===== config.mk =====
export PLATFORM = asap7
export DESIGN_NAME = tinysat_ctrl_flat
export DESIGN_NICKNAME = d
export VERILOG_FILES = /design/src/rtl/tinysat_pkg.sv /design/src/rtl/tinysat_ctrl_if.sv /design/src/rtl/tinysat_watchdog.sv /design/src/rtl/tinysat_ctrl.sv /design/src/flat_wrapper.sv
export SDC_FILE = /design/constraint.sdc
export NUM_CORES = 1
export LEC_CHECK = 0
export ABC_AREA = 1
export BUFFER_PORTS_ARGS = -buffer_cell BUFx2_ASAP7_75t_R
export CAP_MARGIN = 20
export CORE_ASPECT_RATIO = 0.5
export CORE_MARGIN = 0.5
export CORE_UTILIZATION = 40
export CORNER = BC
export CTS_CLUSTER_SIZE = 25
export DETAILED_ROUTE_END_ITERATION = 8
export PLACE_DENSITY = 0.66
export SLEW_MARGIN = 20
export SYNTH_ARGS = -nofsm -noshare
export SYNTH_HDL_FRONTEND = slang
export SYNTH_HIERARCHICAL = 1
export SYNTH_MINIMUM_KEEP_SIZE = 0
export SYNTH_SLANG_ARGS = --single-unit

===== constraint.sdc =====
# times in ps, capacitances in fF
create_clock -name clk -period 250 [get_ports clk]
set_input_delay 62.5 -clock clk [delete_from_list [all_inputs] [get_ports clk]]
set_output_delay 62.5 -clock clk [all_outputs]
set_load 0.5 [all_outputs]

===== src/rtl/tinysat_pkg.sv =====
// Shared types and constants for the tinysat host-side controller.
package tinysat_pkg;

  // Controller FSM states.
  typedef enum logic [2:0] {
    S_IDLE   = 3'd0,
    S_CLR    = 3'd1,
    S_PAD    = 3'd2,
    S_LOAD   = 3'd3,
    S_RUN    = 3'd4,
    S_REPORT = 3'd5,
    S_ABORT  = 3'd6
  } state_t;

  // Default core geometry.
  localparam int NUM_BITS         = 4;
  localparam int LOG2_NUM_CLAUSES = 4;
  localparam int NUM_CLAUSES      = 1 << LOG2_NUM_CLAUSES;
  localparam int NUM_LITS         = 3 * NUM_CLAUSES;
  localparam int PAD_LEN          = NUM_CLAUSES;

  // Watchdog defaults: 9-bit cycle counter saturating at 511.
  localparam int DEF_RUN_TIMEOUT  = 320;
  localparam int CYC_W            = 9;
  localparam logic [CYC_W-1:0] CYC_MAX = '1;

endpackage


===== src/rtl/tinysat_ctrl_if.sv =====
// Host-facing bundle: job control, literal stream and result record.
//
// Literal stream: a nibble moves on every rising clock edge where
// lit_valid && lit_ready are both high; lit_data must be stable while
// lit_valid is high, and lit_ready never depends combinationally on
// lit_valid. Result record: result_valid stays high with all result_*
// fields frozen until the edge where result_ack is seen high.
interface tinysat_ctrl_if #(
  parameter int NUM_BITS = 4
);
  logic                start;
  logic                abort;
  logic                lit_valid;
  logic [3:0]          lit_data;
  logic                lit_ready;
  logic                busy;
  logic                result_valid;
  logic                result_ack;
  logic                result_sat;
  logic                result_timeout;
  logic [NUM_BITS-1:0] result_x;
  logic [8:0]          result_cycles;

  modport master (
    output start, abort, lit_valid, lit_data, result_ack,
    input  lit_ready, busy, result_valid, result_sat, result_timeout,
           result_x, result_cycles
  );

  modport slave (
    input  start, abort, lit_valid, lit_data, result_ack,
    output lit_ready, busy, result_valid, result_sat, result_timeout,
           result_x, result_cycles
  );
endinterface


===== src/rtl/tinysat_watchdog.sv =====
// Saturating RUN-cycle counter; o_next is the count including the current
// enabled cycle, o_expired flags that this cycle reaches RUN_TIMEOUT.
module tinysat_watchdog #(
  parameter int RUN_TIMEOUT = 320
) (
  input  logic       clk,
  input  logic       rst,
  input  logic       i_clr,
  input  logic       i_en,
  output logic [8:0] o_next,
  output logic       o_expired
);
  import tinysat_pkg::*;

  logic [CYC_W-1:0] r_count;
  logic [CYC_W-1:0] w_inc;

  // Saturating increment of the running count.
  always_comb begin
    w_inc = (r_count == CYC_MAX) ? r_count : r_count + 1'b1;
  end

  assign o_next    = w_inc;
  assign o_expired = i_en && (int'(w_inc) >= RUN_TIMEOUT);

  // Counter register: clear wins over enable.
  always_ff @(posedge clk or posedge rst) begin
    if (rst) begin
      r_count <= '0;
    end else if (i_clr) begin
      r_count <= '0;
    end else if (i_en) begin
      r_count <= w_inc;
    end
  end

endmodule


===== src/rtl/tinysat_ctrl.sv =====
// Host-side sequencer for the tinysat solver core: clears the core, pads
// slot 0, streams the host literals in, supervises the search and returns
// a one-shot result record. All outputs come straight from registers.
module tinysat_ctrl #(
  parameter int NUM_BITS         = tinysat_pkg::NUM_BITS,
  parameter int LOG2_NUM_CLAUSES = tinysat_pkg::LOG2_NUM_CLAUSES,
  parameter int RUN_TIMEOUT      = tinysat_pkg::DEF_RUN_TIMEOUT
) (
  input  logic                clk,
  input  logic                reset,
  tinysat_ctrl_if.slave       host,
  output logic                core_reset,
  output logic                core_load,
  output logic                core_run,
  output logic [3:0]          core_data,
  input  logic [NUM_BITS-1:0] core_x,
  input  logic                core_sol,
  input  logic                core_done,
  output tinysat_pkg::state_t dbg_state
);
  import tinysat_pkg::*;

  localparam int L_NUM_CLAUSES = 1 << LOG2_NUM_CLAUSES;
  localparam int L_NUM_LITS    = 3 * L_NUM_CLAUSES;
  localparam int L_PAD_LEN     = L_NUM_CLAUSES;
  localparam int CNT_W         = $clog2(L_NUM_LITS);

  state_t              r_state, w_state;
  logic [CNT_W-1:0]    r_cnt, w_cnt;
  logic                r_core_reset, w_core_reset;
  logic                r_core_load, w_core_load;
  logic                r_core_run, w_core_run;
  logic [3:0]          r_core_data, w_core_data;
  logic                r_lit_ready, w_lit_ready;
  logic                r_busy, w_busy;
  logic                r_result_valid, w_result_valid;
  logic                r_result_sat, r_result_timeout;
  logic [NUM_BITS-1:0] r_result_x;
  logic [CYC_W-1:0]    r_result_cycles;
  logic                w_capture, w_cap_sat, w_cap_timeout;
  logic                w_wd_clr, w_wd_en, w_wd_expired;
  logic [CYC_W-1:0]    w_wd_next;

  assign w_wd_clr = (r_state != S_RUN);
  assign w_wd_en  = r_core_run;

  tinysat_watchdog #(
    .RUN_TIMEOUT (RUN_TIMEOUT)
  ) u_watchdog (
    .clk       (clk),
    .rst       (reset),
    .i_clr     (w_wd_clr),
    .i_en      (w_wd_en),
    .o_next    (w_wd_next),
    .o_expired (w_wd_expired)
  );

  // Next state and next registered outputs; abort overrides everything.
  always_comb begin
    w_state        = r_state;
    w_cnt          = r_cnt;
    w_core_reset   = 1'b0;
    w_core_load    = 1'b0;
    w_core_run     = 1'b0;
    w_core_data    = 4'h0;
    w_lit_ready    = 1'b0;
    w_result_valid = 1'b0;
    w_capture      = 1'b0;
    w_cap_sat      = 1'b0;
    w_cap_timeout  = 1'b0;

    case (r_state)
      S_IDLE: begin
        if (host.start && !host.abort) begin
          w_state      = S_CLR;
          w_core_reset = 1'b1;
        end
      end
      S_CLR: begin
        w_state     = S_PAD;
        w_cnt       = '0;
        w_core_load = 1'b1;
      end
      S_PAD: begin
        if (r_cnt == CNT_W'(L_PAD_LEN - 1)) begin
          w_state     = S_LOAD;
          w_cnt       = '0;
          w_lit_ready = 1'b1;
        end else begin
          w_cnt       = r_cnt + 1'b1;
          w_core_load = 1'b1;
        end
      end
      S_LOAD: begin
        w_lit_ready = 1'b1;
        if (host.lit_valid && r_lit_ready) begin
          w_core_load = 1'b1;
          w_core_data = host.lit_data;
          if (r_cnt == CNT_W'(L_NUM_LITS - 1)) begin
            w_state     = S_RUN;
            w_lit_ready = 1'b0;
          end else begin
            w_cnt = r_cnt + 1'b1;
          end
        end
      end
      S_RUN: begin
        // The first RUN cycle keeps core_run low so the last core_load
        // pulse never overlaps it.
        w_core_run = 1'b1;
        if (r_core_run && core_done) begin
          w_capture  = 1'b1;
          w_cap_sat  = core_sol;
          w_core_run = 1'b0;
          w_state    = S_REPORT;
        end else if (w_wd_expired) begin
          w_capture     = 1'b1;
          w_cap_timeout = 1'b1;
          w_core_run    = 1'b0;
          w_state       = S_REPORT;
        end
      end
      S_REPORT: begin
        w_result_valid = 1'b1;
        if (r_result_valid && host.result_ack) begin
          w_state        = S_IDLE;
          w_result_valid = 1'b0;
        end
      end
      S_ABORT: begin
        w_state = S_IDLE;
      end
      default: begin
        w_state = S_IDLE;
      end
    endcase

    if (host.abort && (r_state != S_IDLE) && (r_state != S_ABORT)) begin
      w_state        = S_ABORT;
      w_core_reset   = 1'b1;
      w_core_load    = 1'b0;
      w_core_run     = 1'b0;
      w_core_data    = 4'h0;
      w_lit_ready    = 1'b0;
      w_result_valid = 1'b0;
      w_capture      = 1'b0;
    end

    w_busy = (w_state != S_IDLE);
  end

  // State, counter and output registers; result fields load only on capture.
  always_ff @(posedge clk or posedge reset) begin
    if (reset) begin
      r_state          <= S_IDLE;
      r_cnt            <= '0;
      r_core_reset     <= 1'b1;
      r_core_load      <= 1'b0;
      r_core_run       <= 1'b0;
      r_core_data      <= 4'h0;
      r_lit_ready      <= 1'b0;
      r_busy           <= 1'b0;
      r_result_valid   <= 1'b0;
      r_result_sat     <= 1'b0;
      r_result_timeout <= 1'b0;
      r_result_x       <= '0;
      r_result_cycles  <= '0;
    end else begin
      r_state        <= w_state;
      r_cnt          <= w_cnt;
      r_core_reset   <= w_core_reset;
      r_core_load    <= w_core_load;
      r_core_run     <= w_core_run;
      r_core_data    <= w_core_data;
      r_lit_ready    <= w_lit_ready;
      r_busy         <= w_busy;
      r_result_valid <= w_result_valid;
      if (w_capture) begin
        r_result_sat     <= w_cap_sat;
        r_result_timeout <= w_cap_timeout;
        r_result_x       <= core_x;
        r_result_cycles  <= w_wd_next;
      end
    end
  end

  assign core_reset          = r_core_reset;
  assign core_load           = r_core_load;
  assign core_run            = r_core_run;
  assign core_data           = r_core_data;
  assign host.lit_ready      = r_lit_ready;
  assign host.busy           = r_busy;
  assign host.result_valid   = r_result_valid;
  assign host.result_sat     = r_result_sat;
  assign host.result_timeout = r_result_timeout;
  assign host.result_x       = r_result_x;
  assign host.result_cycles  = r_result_cycles;
  assign dbg_state           = r_state;

endmodule


===== src/flat_wrapper.sv =====
// flat-port wrapper written by rule: the top's interface ports become plain ports
module tinysat_ctrl_flat import tinysat_pkg::*;
#(
  parameter int NUM_BITS         = tinysat_pkg::NUM_BITS,
  parameter int LOG2_NUM_CLAUSES = tinysat_pkg::LOG2_NUM_CLAUSES,
  parameter int RUN_TIMEOUT      = tinysat_pkg::DEF_RUN_TIMEOUT
)
  (clk, reset, core_reset, core_load, core_run, core_data, core_x, core_sol, core_done, dbg_state, host_start, host_abort, host_lit_valid, host_lit_data, host_result_ack, host_lit_ready, host_busy, host_result_valid, host_result_sat, host_result_timeout, host_result_x, host_result_cycles);
  tinysat_ctrl_if #(.NUM_BITS(NUM_BITS)) host_i ();
  input  logic clk;
  input  logic reset;
  output logic core_reset;
  output logic core_load;
  output logic core_run;
  output logic [3:0] core_data;
  input  logic [NUM_BITS-1:0] core_x;
  input  logic core_sol;
  input  logic core_done;
  output tinysat_pkg::state_t dbg_state;
  input wire logic [$bits(host_i.start)-1:0] host_start;
  input wire logic [$bits(host_i.abort)-1:0] host_abort;
  input wire logic [$bits(host_i.lit_valid)-1:0] host_lit_valid;
  input wire logic [$bits(host_i.lit_data)-1:0] host_lit_data;
  input wire logic [$bits(host_i.result_ack)-1:0] host_result_ack;
  output wire logic [$bits(host_i.lit_ready)-1:0] host_lit_ready;
  output wire logic [$bits(host_i.busy)-1:0] host_busy;
  output wire logic [$bits(host_i.result_valid)-1:0] host_result_valid;
  output wire logic [$bits(host_i.result_sat)-1:0] host_result_sat;
  output wire logic [$bits(host_i.result_timeout)-1:0] host_result_timeout;
  output wire logic [$bits(host_i.result_x)-1:0] host_result_x;
  output wire logic [$bits(host_i.result_cycles)-1:0] host_result_cycles;
  assign host_i.start = host_start;
  assign host_i.abort = host_abort;
  assign host_i.lit_valid = host_lit_valid;
  assign host_i.lit_data = host_lit_data;
  assign host_i.result_ack = host_result_ack;
  assign host_lit_ready = host_i.lit_ready;
  assign host_busy = host_i.busy;
  assign host_result_valid = host_i.result_valid;
  assign host_result_sat = host_i.result_sat;
  assign host_result_timeout = host_i.result_timeout;
  assign host_result_x = host_i.result_x;
  assign host_result_cycles = host_i.result_cycles;
  tinysat_ctrl #(.NUM_BITS(NUM_BITS), .LOG2_NUM_CLAUSES(LOG2_NUM_CLAUSES), .RUN_TIMEOUT(RUN_TIMEOUT)) u_core (.clk(clk), .reset(reset), .host(host_i), .core_reset(core_reset), .core_load(core_load), .core_run(core_run), .core_data(core_data), .core_x(core_x), .core_sol(core_sol), .core_done(core_done), .dbg_state(dbg_state));
endmodule

==> flow_summary.ini <==
[status]
status = complete, no violations

[clock_network]
htreeDepth = 2
clock_sinks = 43
holdBufCountCts = 0
clk_path_buf_depth = 2
cts_buffers = 5
cts_root_buffer = BUFx4
clk_pin_slew_ps = 19
cts_tree = done
insertion_delay_ps = 44

[timing]
period_share_pct = 95.5
maxSlewHeadroom_pct = 74.4
worst_pin_slew_ps = 82.0
hold_viol_final = 0
slew_viol_final = 0
whs_ps = 27.4
fmax_ghz = 4.19
period_minus_slack_ps = 239
setup_violations = 0
rsz0062_at_grt = false
skew_ps = 2.89

[worst_setup_path]
max_stage_delay_ps = 54
path_cells = NOR2x2, NAND2x2, NOR2x2, INVx1, AOI21x1, AOI21x1, INVx1, NAND2x1, BUFx4f, AND4x1, AO21x1
cp_max_fo = 14
cp.arrival_ps = 270
slowest_stage = DFFASRHQNx1
cp-start-kind = flop
setup.worst_path.end_class = flop
worstPathRequired_ps = 281
crit_family = simple AND/OR/NAND/NOR gates
path_class = flop to flop
path_buf_inv = 3

[layout]
layout.nets = 395
syn_to_final_growth_pct = 21.4
fillerInstances = 495
drive_gt1_share_pct = 27.6
antenna_cells = 0
final_util_pct = 49.5

[detailed_routing]
vias = 2548
dr_wl_m4_um = 31
wl_m2_um = 240
wire_per_inst_um = 1.47
drc = 0
ant_nets = 0
dr_wl_m3_um = 330
drt_wl_total_um = 632
avgViaCountPerCell = 5.93
drt_pass1_iterations = 3
drtIter0Drc = 32

[yosys]
yosysMostFrequentCell = INVx1
ys_seq_area_share_pct = 43.6
async_reset_ff_share_pct = 100
ys_top_cells_by_count = INVx1, DFFASRHQNx1, NAND2x1, OAI21x1, NOR2x1
synth_flop_cell = DFFASRHQNx1
netlist_area_um2 = 37.4
synth.distinct_cells = 31
synth.area.top_cells = DFFASRHQNx1, NAND2x1, OAI21x1
avgSynthCellArea_um2 = 0.134
synth_top_area_cell = DFFASRHQNx1
yosysTopAreaCellShare_pct = 43.6
yosys_register_bits = 43
ys_warn_count = 34
synth_cells = 280

[floorplanning]
core_area_um2 = 91.9
ioPinCount = 44
dieArea_um2 = 115
die_h_um = 7.84
num_rows = 25
start_util_pct = 40.7
die_w_um = 14.7

[global_route]
grt_pass1_vias = 2543
overflow = 0
grt_first_pass_wirelength_um = 1080
grt_max_degree = 18
grt_use_total_pct = 7.41

[pwr]
powerDensity_nw_per_um2 = 16800
p_leak_nw = 23.4
peakVddDrop_mv = 4.61

[placement]
hpwlAfterDp_um = 511
place.gp.congestion = 0.555
portBuffers = 43

[hold_path]
hp-class = input port to flop

[run]
cap_violations = 0
## flip-flops by register name (all words and copies together), names as in the netlist
| register | cells |
|---|---|
| u_core/host.result_timeout | 1 |
| u_core/host.result_cycles | 9 |
| u_core/core_reset | 1 |
| u_core/core_run | 1 |
| u_core/core_data | 4 |
| u_core/dbg_state | 3 |
| u_core/host.busy | 1 |
| u_core/core_load | 1 |
| u_core/host.result_valid | 1 |
| u_core/r_cnt | 6 |
| u_core/host.result_x | 4 |
| u_core/u_watchdog/r_count | 9 |
| u_core/host.result_sat | 1 |
| u_core/host.lit_ready | 1 |
## cells by family after synthesis
kind of cell	Yosys count	synth area share, %
other	2	0.234
XOR/XNOR	6	2.57
flip-flops	43	43.6
buffers and inverters	69	9.94
AO/OA/AOI/OAI	51	14.6
AND/OR/NAND/NOR	109	29.1
## repair_timing
action	in CTS	in global routing
endpoints found under the setup margin	0	15
resized for setup	0	3
setup buffers	0	1
endpoints found under the hold margin	0	0
## cell usage in the layout, fill, tap and decap left out, drive strengths merged
master     instances
INV               65
BUF               63
NAND2             48
DFFASRHQN         43
TIEHI             43
NOR2              24
OAI21             23
AND4              17
AO21              17
AND3               7
AOI21              6
XOR2               5
OR2                5
AND2               4
OA21               3
NAND3              3
OA211              1
NOR3               1
AOI211             1
XNOR2              1
## per-stage QoR
stage | power [mW] | setup TNS, ps | worst slack, ps | instances | cell area, um2
3_5_place_dp | 0.622 | 0 | 8.63 | 421 | 44.4
2_1_floorplan | 0.568 | -24.8 | -2.48 | 321 | 39.4
3_3_place_gp | 0.618 | 0 | 11.7 | 421 | 44.4
6_report | 0.762 | 0 | 11.2 | 430 | 45.4
5_1_grt | 0.792 | 0 | 0.335 | 430 | 45.4
4_1_cts | 0.766 | 0 | 5.67 | 429 | 45.1
## layer usage
| metal | global-route usage (%) | vias up | share of wire, % |
|---|---|---|---|
| M1 | - | 1019 | - |
| M2 | 15.1 | 1396 | 38 |
| M3 | 15.9 | 89 | 52 |
| M4 | 1.91 | 44 | 4.9 |
| M5 | 3.10 | 0 | 4.7 |
| M6 | 0 | 0 | 0 |
| M7 | 0 | - | 0 |
## area by class of cell
class                           count  area [um2]  area share [%]
Clock inverter                      2       0.146           0.321
Multi-Input combinational cell    166        17.6            38.7
Sequential cell                    43        16.3            35.9
Timing Repair Buffer               57        4.51            9.92
Tie cell                           43        1.88            4.14
Clock buffer                        6       0.583            1.28
Inverter                           63        2.97            6.55
Tap cell                           50        1.46            3.21
## power by group
part	leakage (nW)	total, mW	switching (mW)	internal (mW)
Combinational	18.4	0.361	0.230	0.131
Clock	0.522	0.146	0.0883	0.0575
Sequential	4.40	0.256	0.0374	0.218
Total	23.4	0.762	0.356	0.406
## path summary, 6_finish.rpt
kind / from / to / slack (ps) / depth (start not counted)
max: u_core/u_watchdog/r_count[1] / u_core/host.result_cycles[1] / 11 / 11
min: host_lit_data[0] / u_core/core_data[0] / 27 / 2
max reg2reg: u_core/u_watchdog/r_count[1] / u_core/host.result_cycles[1] / 11 / 11
min reg2reg: u_core/host.result_cycles[2] / u_core/host.result_cycles[2] / 49 / 2
max in group asynchronous: reset / u_core/core_data[2] / 157 / 3
min in group asynchronous: reset / u_core/u_watchdog/r_count[5] / 30 / 2
Note: power is estimated with default switching activity, not from simulation.
